===== config.mk =====
export PLATFORM = ihp-sg13g2
export DESIGN_NAME = sdram_client_arb
export DESIGN_NICKNAME = d
export VERILOG_FILES = /design/src/rtl/sdram_client_arb.sv
export SDC_FILE = /design/constraint.sdc
export NUM_CORES = 1
export LEC_CHECK = 0
export BUFFER_PORTS_ARGS = -buffer_cell sg13g2_buf_2
export CAP_MARGIN = 15
export CORE_ASPECT_RATIO = 1.4
export CORE_MARGIN = 35
export CORE_UTILIZATION = 35
export CTS_CLUSTER_SIZE = 6
export DETAILED_ROUTE_END_ITERATION = 16
export PLACE_DENSITY = 0.57
export SYNTH_ARGS = -nofsm -noshare
export SYNTH_HDL_FRONTEND = slang
export SYNTH_SLANG_ARGS = --single-unit

===== constraint.sdc =====
create_clock -name clk -period 2.1 [get_ports clk]
set_input_delay 0.21 -clock clk [delete_from_list [all_inputs] [get_ports clk]]
set_output_delay 0.21 -clock clk [all_outputs]
set_load 0.03 [all_outputs]

===== src/rtl/sdram_client_arb.sv =====
// Two-port round-robin arbiter with periodic auto-refresh, driving the single-command
// logic interface of the byte-addressed SDRAM controller and routing read data back.
module sdram_client_arb #(
    parameter int REFRESH_INTERVAL = 810,
    parameter int ADDR_WIDTH       = 23
) (
    input  logic                  clk,
    input  logic                  reset,

    input  logic                  a_req,
    input  logic                  a_wr,
    input  logic [ADDR_WIDTH-1:0] a_addr,
    input  logic [15:0]           a_din,
    input  logic [1:0]            a_wdm,
    output logic                  a_ack,
    output logic [15:0]           a_dout,
    output logic                  a_valid,

    input  logic                  b_req,
    input  logic                  b_wr,
    input  logic [ADDR_WIDTH-1:0] b_addr,
    input  logic [15:0]           b_din,
    input  logic [1:0]            b_wdm,
    output logic                  b_ack,
    output logic [15:0]           b_dout,
    output logic                  b_valid,

    output logic                  mem_rd,
    output logic                  mem_wr,
    output logic                  mem_refresh,
    output logic [ADDR_WIDTH-1:0] mem_addr,
    output logic [15:0]           mem_din,
    output logic [1:0]            mem_wdm,
    input  logic [15:0]           mem_dout,
    input  logic                  mem_data_ready,
    input  logic                  mem_busy
);

    localparam int CNT_W = (REFRESH_INTERVAL > 1) ? $clog2(REFRESH_INTERVAL) : 1;
    localparam logic [CNT_W-1:0] CNT_LAST = CNT_W'(REFRESH_INTERVAL - 1);

    typedef enum logic [1:0] {
        S_IDLE,
        S_CMD,
        S_BUSY
    } state_t;

    state_t           state;
    logic [CNT_W-1:0] refresh_cnt;
    logic             refresh_wrap;
    logic             refresh_pending;
    logic             last_grant_b;
    logic             op_read;
    logic             op_owner_b;
    logic             grant_b;
    logic             issue;

    // Free-running interval counter; it never pauses, so refresh spacing is
    // independent of client traffic.
    always_ff @(posedge clk) begin
        if (reset) begin
            refresh_cnt <= '0;
        end else if (refresh_wrap) begin
            refresh_cnt <= '0;
        end else begin
            refresh_cnt <= refresh_cnt + 1'b1;
        end
    end

    assign refresh_wrap = (refresh_cnt == CNT_LAST);

    // B wins when it is alone or when A had the previous grant.
    assign grant_b = b_req && (!a_req || !last_grant_b);
    assign issue   = (state == S_IDLE) && !mem_busy &&
                     (refresh_pending || a_req || b_req);

    always_ff @(posedge clk) begin
        if (reset) begin
            state           <= S_IDLE;
            refresh_pending <= 1'b0;
            last_grant_b    <= 1'b1;
            op_read         <= 1'b0;
            op_owner_b      <= 1'b0;
            a_ack           <= 1'b0;
            b_ack           <= 1'b0;
            a_valid         <= 1'b0;
            b_valid         <= 1'b0;
            a_dout          <= '0;
            b_dout          <= '0;
            mem_rd          <= 1'b0;
            mem_wr          <= 1'b0;
            mem_refresh     <= 1'b0;
            mem_addr        <= '0;
            mem_din         <= '0;
            mem_wdm         <= '0;
        end else begin
            a_ack   <= 1'b0;
            b_ack   <= 1'b0;
            a_valid <= 1'b0;
            b_valid <= 1'b0;

            case (state)
                S_IDLE: begin
                    if (issue) begin
                        state <= S_CMD;
                        if (refresh_pending) begin
                            mem_refresh     <= 1'b1;
                            refresh_pending <= 1'b0;
                            op_read         <= 1'b0;
                        end else if (grant_b) begin
                            mem_rd       <= ~b_wr;
                            mem_wr       <= b_wr;
                            mem_addr     <= b_addr;
                            mem_din      <= b_din;
                            mem_wdm      <= b_wdm;
                            b_ack        <= 1'b1;
                            last_grant_b <= 1'b1;
                            op_read      <= ~b_wr;
                            op_owner_b   <= 1'b1;
                        end else begin
                            mem_rd       <= ~a_wr;
                            mem_wr       <= a_wr;
                            mem_addr     <= a_addr;
                            mem_din      <= a_din;
                            mem_wdm      <= a_wdm;
                            a_ack        <= 1'b1;
                            last_grant_b <= 1'b0;
                            op_read      <= ~a_wr;
                            op_owner_b   <= 1'b0;
                        end
                    end
                end

                S_CMD: begin
                    mem_rd      <= 1'b0;
                    mem_wr      <= 1'b0;
                    mem_refresh <= 1'b0;
                    state       <= S_BUSY;
                end

                S_BUSY: begin
                    if (op_read && mem_data_ready) begin
                        if (op_owner_b) begin
                            b_dout  <= mem_dout;
                            b_valid <= 1'b1;
                        end else begin
                            a_dout  <= mem_dout;
                            a_valid <= 1'b1;
                        end
                    end
                    if (!mem_busy) begin
                        state <= S_IDLE;
                    end
                end

                default: begin
                    state <= S_IDLE;
                end
            endcase

            // Placed after the case so a wrap in the issuing cycle re-arms the request.
            if (refresh_wrap) begin
                refresh_pending <= 1'b1;
            end
        end
    end

endmodule

==> summary.md, run 1 <==
| Metric | Value |
|---|---|
| Status | finished with violations |
| Failing checks | max-fanout violations |
| Unrepaired setup endpoints after global routing | no |
| Pins over their fanout limit | 1 |
| Critical Path, Cell by Cell | nor3_2 > nand3b_1 > buf_1 > buf_1 > buf_1 > a21oi_1 > a21oi_1 |
| WL per Instance | 28.65 um |
| NumNets Final | 890 |
| Row count | 47 |
| Critical path's slowest cell | dfrbpq_1 |
| Leakage power | 0.7897 uW |
| First-pass GRT wire length | 32,580 um |
| R2R setup slack | 810 ps |
| Crit path time final | 1294 ps |
| Total CTS buffers | 17 |
| Yosys reg bits | 96 |
| Die Wd | 199.3 um |
| Number of global-route vias before repair | 4,468 |
| WS Path Type | reg -> reg |
| Post-DP Area | 0.01039 sq mm |
| Register area share after synthesis | 57.42% |
| Syn Area/Cell | 17.17 sq um |
| Crit start category | flop |
| Slew margin rel. | 85.53% |
| Setup TNS | 0 ps |
| Worst-Skew Late Latency | 300 ps |
| Hold Buf Count CTS | 0 |
| Post-route ant nets | 0 |
| Min-delay src | reset |
| Required time of the critical path | 2270 ps |
| Synth area leader | dfrbpq_1 |
| Max Fanout on Critical Path | 8 |
| Clock-pin slew on the worst setup and hold paths | 30 ps |
| Count leader, synth | a21oi_1 |
| Worst r2r src | state[1]$_SDFFE_PP0P_ |
| Largest net degree at the start of global routing | 17 |
| PD cells | 421.1 mW/mm^2 |
| Synth-to-layout area growth | 36.00% |
| Post-CTS Setup Bufs | 0 |
| Dpl hpwl | 19,110 um |
| Crit end category | flop |
| CTS HTree Levels | 4 |
| PostCTS Resize Cnt | 0 |
| Hold Path Stages | 2 |
| # diodes | 0 |
| CP max stage delay | 210 ps |
| Synth cell count leaders | a21oi_1 (121), nand2_1 (101), dfrbpq_1 (96) |
| Worst Max-Slew Pin Slew | 362.8 ps |
| # setup viols final | 0 |
| Clock sink count | 96 |
| Core ar. | 0.02294 sq mm |
| Vias/cell | 5.239 |
| Initial Utilization | 35.70% |
| F_max | 773.0 MHz |
| Longest Clk Path Bufs | 2 |
| Synth Flop Type | dfrbpq_1 |
| Main area contributors after synthesis | dfrbpq_1 (57%), a21oi_1 (13%), nand2_1 (8.9%) |
| Max Cap Viol | 0 |
| Hold Crit Class | in -> reg |
| Post-synth cell types | 26 |
| Fraction of final layout cells sized beyond drive strength 1 | 26.21% |
| Final hold vios | 0 |
| Tap Cells | 0 |
| Reg2Reg Depth | 7 |
| Slew Viols, Final | 0 |
| Reg2reg end | mem_addr[5]$_SDFFE_PP0P_ |
| Setup crit start | state[1]$_SDFFE_PP0P_ |
| TritonRoute pass-1 iters | 4 |
| Ports | 186 |
| Final Instance Area | 0.01114 sq mm |
| Gr usage total | 6.029% |
| Port bufs | 185 |
| Crit path DAT | 1460 ps |
| Root Driver | buf_8 |
| Die height | 251 um |
| Via count | 4,097 |
| Most frequent CP cell | buf_1 |
| Detailed-route DRC error count | 0 |
| Placer Congestion | 0.5851 |
| Cells after synthesis | 477 |
| Clock Skew | 13.57 ps |
| DRT Wirelength | 22,400 um |
| Final period utilization | 61.60% |
| Die Area | 0.05002 sq mm |
| YS warnings | 1 |
| Cell area after synthesis | 0.008190 sq mm |
| Peak VDD IR | 0.007678 V |
| DRT iter0 DRCs | 205 |
| Worst Hold End | a_dout[11]$_SDFFE_PP0P_ |
| Share of the synthesized area in the top cell type | 57.42% |
| CTS tree | done |
| Total grt overflow | 0 |
| Number of antenna violations at the first check in global routing | 0 |
[flip-flops by register name, summed over array words and instances, names as in the netlist, 2 cells and up]
name         count
a_dout          16
refresh_cnt     10
mem_addr        23
state            2
b_dout          16
mem_din         16
mem_wdm          2
[cell families after synthesis]
group | Yosys count | share of synthesized area [%]
XOR/XNOR | 9 | 1.595
other | 1 | 0.08861
flip-flops | 96 | 57.42
AND/OR/NAND/NOR | 162 | 16.08
buffers and inverters | 44 | 6.535
AO/OA/AOI/OAI | 165 | 18.28
[per-stage QoR]
stage | std cells | setup WS [ps] | utilization [%] | hold WS, ps | total power (uW)
global placement | 765 | 775.4 | 45.29 | 282.1 | 3033
finish | 782 | 806.4 | 48.56 | 65.09 | 4690
floorplan | 572 | 1179 | - | 293.8 | 2864
CTS | 782 | 813.6 | 48.56 | 44.65 | 4735
global route | 782 | 700.3 | 48.56 | 35.06 | 4845
detailed placement | 765 | 749.1 | 45.29 | 281.0 | 3039
[layout by cell type, fill, tap and decap left out]
master and count:
a21oi_1 121, and2_1 4, and3_1 2, and4_1 3, buf_1 46, buf_16 16, buf_2 185, buf_8 1
dfrbpq_1 96, inv_1 6, nand2_1 101, nand2b_1 17, nand3_1 5, nand3b_1 2, nand4_1 4, nor2_1 17
nor2b_1 1, nor2b_2 1, nor3_2 2, nor4_1 1, o21ai_1 44, or2_1 1, or3_1 1, tiehi 96
xnor2_1 3, xor2_1 6
[layout make-up]
| class | count | area (sq um) |
|---|---|---|
| Multi-Input combinational cell | 336 | 2945 |
| Tie cell | 96 | 696.7 |
| Clock buffer | 17 | 749.3 |
| Fill cell | 1403 | 11800 |
| Timing Repair Buffer | 231 | 2012 |
| Sequential cell | 96 | 4703 |
| Inverter | 6 | 32.66 |
[worst max path at each step]
stage,end,slack (ps),cells after the start
2_1_floorplan,a_dout[12]$_SDFFE_PP0P_,1180,6
3_3_place_gp,mem_addr[16]$_SDFFE_PP0P_,780,8
3_5_place_dp,mem_addr[9]$_SDFFE_PP0P_,750,8
4_1_cts,mem_addr[10]$_SDFFE_PP0P_,810,7
5_1_grt,mem_addr[14]$_SDFFE_PP0P_,700,7
6_report,mem_addr[5]$_SDFFE_PP0P_,810,7
[per-layer routing]
metal   wire [um]  vias to the layer above  GRT usage [%]
Metal5          0                        -              0
Metal4        242                        0              0
Metal3      11300                       55          10.72
Metal2      10860                     1844          13.67
Metal1          -                     2198              -
[worst max-delay path: cells and delay by family (launching register included)]
family | cells | cell delay [ps]
compound gates | 2 | 180
buf+inv | 3 | 540
flops | 1 | 210
simple gates | 2 | 250
[report_power, final]
| group | total (uW) | switching [uW] | internal, uW |
|---|---|---|---|
| clock | 1670 | 533 | 1140 |
| combinational | 402 | 257 | 145 |
| sequential | 2610 | 33.7 | 2580 |
| total | 4690 | 824 | 3870 |
(Power assumes the default switching activity.)
==> run 2: changes to the inputs <==
--- a/config.mk
+++ b/config.mk
@@ -5,6 +5,7 @@
 export SDC_FILE = /design/constraint.sdc
 export NUM_CORES = 1
 export LEC_CHECK = 0
+export ABC_AREA = 1
 export BUFFER_PORTS_ARGS = -buffer_cell sg13g2_buf_2
 export CAP_MARGIN = 15
 export CORE_ASPECT_RATIO = 1.4
==> constraint.sdc (replaced) <==
create_clock -name clk -period 1.35 [get_ports clk]
set_input_delay 0.135 -clock clk [delete_from_list [all_inputs] [get_ports clk]]
set_output_delay 0.135 -clock clk [all_outputs]
set_load 0.03 [all_outputs]
==> run 2 against run 1 <==
Effect of this change: the flow still finishes with violations (max-fanout violations); worst setup slack lost 680 ps; synthesized cell count shrank 0.42%; count of clock-buffer cells in the layout is the same; final cell count grew 3.6%; sequential power grew 56%; fmax grew 5.5%; hold slack lost 17 ps; register-to-register slack lost 680 ps; clock skew shrank 9.6 ps; combinational power grew 76%; critical endpoint is now mem_din[13]$_SDFFE_PP0P_.
==> summary.md, run 2 <==
| Metric | Value |
|---|---|
| Fin Hold WS | 48.06 ps |
| Synth cell count leaders | a21oi_1 (119), dfrbpq_1 (96), o21ai_1 (74) |
| Wl on Metal2 | 11,850 um |
| PD cells | 644.6 mW/mm^2 |
| Initial Utilization | 35.97% |
| # setup viols final | 0 |
| Clk pwr share | 35.1% |
| R2R setup slack | 120 ps |
| Logic pwr share | 9.6% |
| Synth Flop Type | dfrbpq_1 |
| Number of global-route vias before repair | 4,262 |
| Internal power | 6077 uW |
| CTS tree | done |
| Min-delay src | mem_busy |
| Total CTS buffers | 17 |
| Reg2reg end | mem_din[13]$_SDFFE_PP0P_ |
| Worst-Skew Late Latency | 290 ps |
| Final period utilization | 90.84% |
| Count leader, synth | a21oi_1 |
| Cell area after synthesis | 0.007956 sq mm |
| Gr usage total | 6.115% |
| Slew Viols, Final | 0 |
| Routed wl Metal4 | 551 um |
| First-pass GRT wire length | 32,410 um |
| Most common cell after layout, fill and taps aside | buf_2 |
| Clock sink count | 96 |
| Sequential share of power | 55.3% |
| Max Cap Viol | 0 |
| Sw Share | 17.37% |
| XOR/XNOR Fraction of Synth Area | 0% |
| Yosys reg bits | 96 |
| WL per Instance | 27.50 um |
| Final core occ | 51.59% |
| Worst r2r src | state[0]$_SDFFE_PP0P_ |
| Required time of the critical path | 1520 ps |
| Main area contributors after synthesis | dfrbpq_1 (59%), a21oi_1 (14%), o21ai_1 (8.4%) |
| Crit path time final | 1226 ps |
| F_max | 815.5 MHz |
| Setup TNS | 0 ps |
| Setup crit start | state[0]$_SDFFE_PP0P_ |
| Vias/cell | 5.077 |
| Cells after synthesis | 475 |
| Failing checks | max-fanout violations |
| Die height | 248.4 um |
| Largest family of logic cells by synthesized area | compound AO/OA/AOI/OAI gates |
| Die Area | 0.04904 sq mm |
| Fraction of final layout cells sized beyond drive strength 1 | 27.90% |
| Syn Area/Cell | 16.75 sq um |
| # diodes | 0 |
| DRT Wirelength | 22,280 um |
| Leakage power | 0.7332 uW |
| Synth-to-layout area growth | 43.42% |
| Clock-pin slew on the worst setup and hold paths | 30 ps |
| Post-synth cell types | 21 |
| Setup ws final | 123.7 ps |
| Root Driver | buf_8 |
| Reg2Reg Depth | 9 |
| P_sw | 1277 uW |
| Register area share after synthesis | 59.11% |
| Hold Crit Class | in -> reg |
| Number of antenna violations at the first check in global routing | 0 |
| Peak VDD IR | 0.005961 V |
| YS warnings | 1 |
| Tap Cells | 0 |
| Clock Skew | 4.023 ps |
| Total grt overflow | 0 |
| Via count | 4,112 |
| Crit end category | flop |
| Commonest cells after routing, fill and taps aside | buf_2 (196), a21oi_1 (119), dfrbpq_1 (96), tiehi (96), o21ai_1 (74) |
| Core ar. | 0.02212 sq mm |
| TritonRoute pass-1 iters | 4 |
| Synth area leader | dfrbpq_1 |
| Post-route ant nets | 0 |
| Detailed-route DRC error count | 0 |
| Pins over their fanout limit | 1 |
| Post-synthesis simple-gate area fraction | 11.43% |
| Complex-gate fraction of the synthesized area | 22.14% |
| Die Wd | 197.4 um |
| Unrepaired setup endpoints after global routing | no |
| Slew margin rel. | 89.84% |
| Row count | 46 |
| Port bufs | 185 |
| Crit path DAT | 1400 ps |
| Biggest register | mem_addr |
| Longest Clk Path Bufs | 2 |
| Ports | 186 |
| Worst Hold End | state[1]$_SDFFE_PP0P_ |
| Placer Congestion | 0.5646 |
| Share of the synthesized area in the top cell type | 59.11% |
| Metal3 wire length | 9875 um |
| Status | finished with violations |
| CTS HTree Levels | 4 |
| Max Fanout on Critical Path | 8 |
| Final hold vios | 0 |
| Post-synthesis mux area share | 0.2281% |
| Largest net degree at the start of global routing | 17 |
| Dpl hpwl | 19,230 um |
| NumNets Final | 918 |
| Hold Path Stages | 3 |
| Max FFs per register | 23 |
| Worst Max-Slew Pin Slew | 254.7 ps |
| DRT iter0 DRCs | 213 |
| Crit start category | flop |
| WS Path Type | reg -> reg |
| Dpl ws | 114.3 ps |
## run 2: logic make-up (layout without fill, tap and decap cells)
group,after synthesis,after routing
AND/OR/NAND/NOR,103,103
flip-flops,96,96
AO/OA/AOI/OAI,194,194
other,1,96
multiplexers,1,1
buffers and inverters,80,320
## run 2: worst max path at each step
stage                                endpoint  depth (start not counted)  slack [ps]
floorplan           refresh_cnt[9]$_SDFF_PP0_                          7         370
global placement       a_dout[0]$_SDFFE_PP0P_                          6         190
detailed placement     a_dout[2]$_SDFFE_PP0P_                          6         110
CTS                    a_dout[2]$_SDFFE_PP0P_                          6         110
global route         mem_din[12]$_SDFFE_PP0P_                          9          20
finish               mem_din[13]$_SDFFE_PP0P_                          9         120
## run 2: power by group through the flow
stage          Clock, uW  Sequential [uW]  Combinational, uW
4_1_cts             2640             4070                714
6_report            2580             4070                709
2_1_floorplan          0             4200                276
3_5_place_dp           0             4100                709
3_3_place_gp           0             4100                699
5_1_grt             2750             4080                782
## run 2: critical path, stage by stage (launching register included)
cell and delay (ps):
dfrbpq_1 200, nor3_2 110, nor2b_1 110, inv_1 80, nor2_2 90, buf_8 110, buf_1 140, buf_1 120
o21ai_1 70, a21oi_1 70
## run 2: layout make-up
| class | count | area (sq um) |
|---|---|---|
| repair buffers | 257 | 2322 |
| multi-input cells | 298 | 2689 |
| tie cells | 96 | 696.7 |
| fillers | 1298 | 10710 |
| inverters | 46 | 250.4 |
| flip-flops and latches | 96 | 4703 |
| clock buffers | 17 | 749.3 |
## run 2: metrics by stage
stage / power [uW] / area [sq um] / instances
6_report: 7355 / 11410 / 810
4_1_cts: 7426 / 11410 / 810
2_1_floorplan: 4474 / 8646 / 570
5_1_grt: 7605 / 11410 / 810
3_5_place_dp: 4810 / 10640 / 792
3_3_place_gp: 4796 / 10640 / 792
## run 2: repair_timing
action | 4_1_cts | 5_1_grt
setup buffers | 0 | 0
gates resized for setup | 0 | 1
hold endpoints to repair | 2 | 0
endpoints found under the setup margin | 0 | 1
hold buffers | 1 | 0
## run 2: metal layers
layer	share of wire, %	track usage (%)
Metal5	0	0
Metal4	2.5	0.2483
Metal3	44	9.619
Metal2	53	15.18
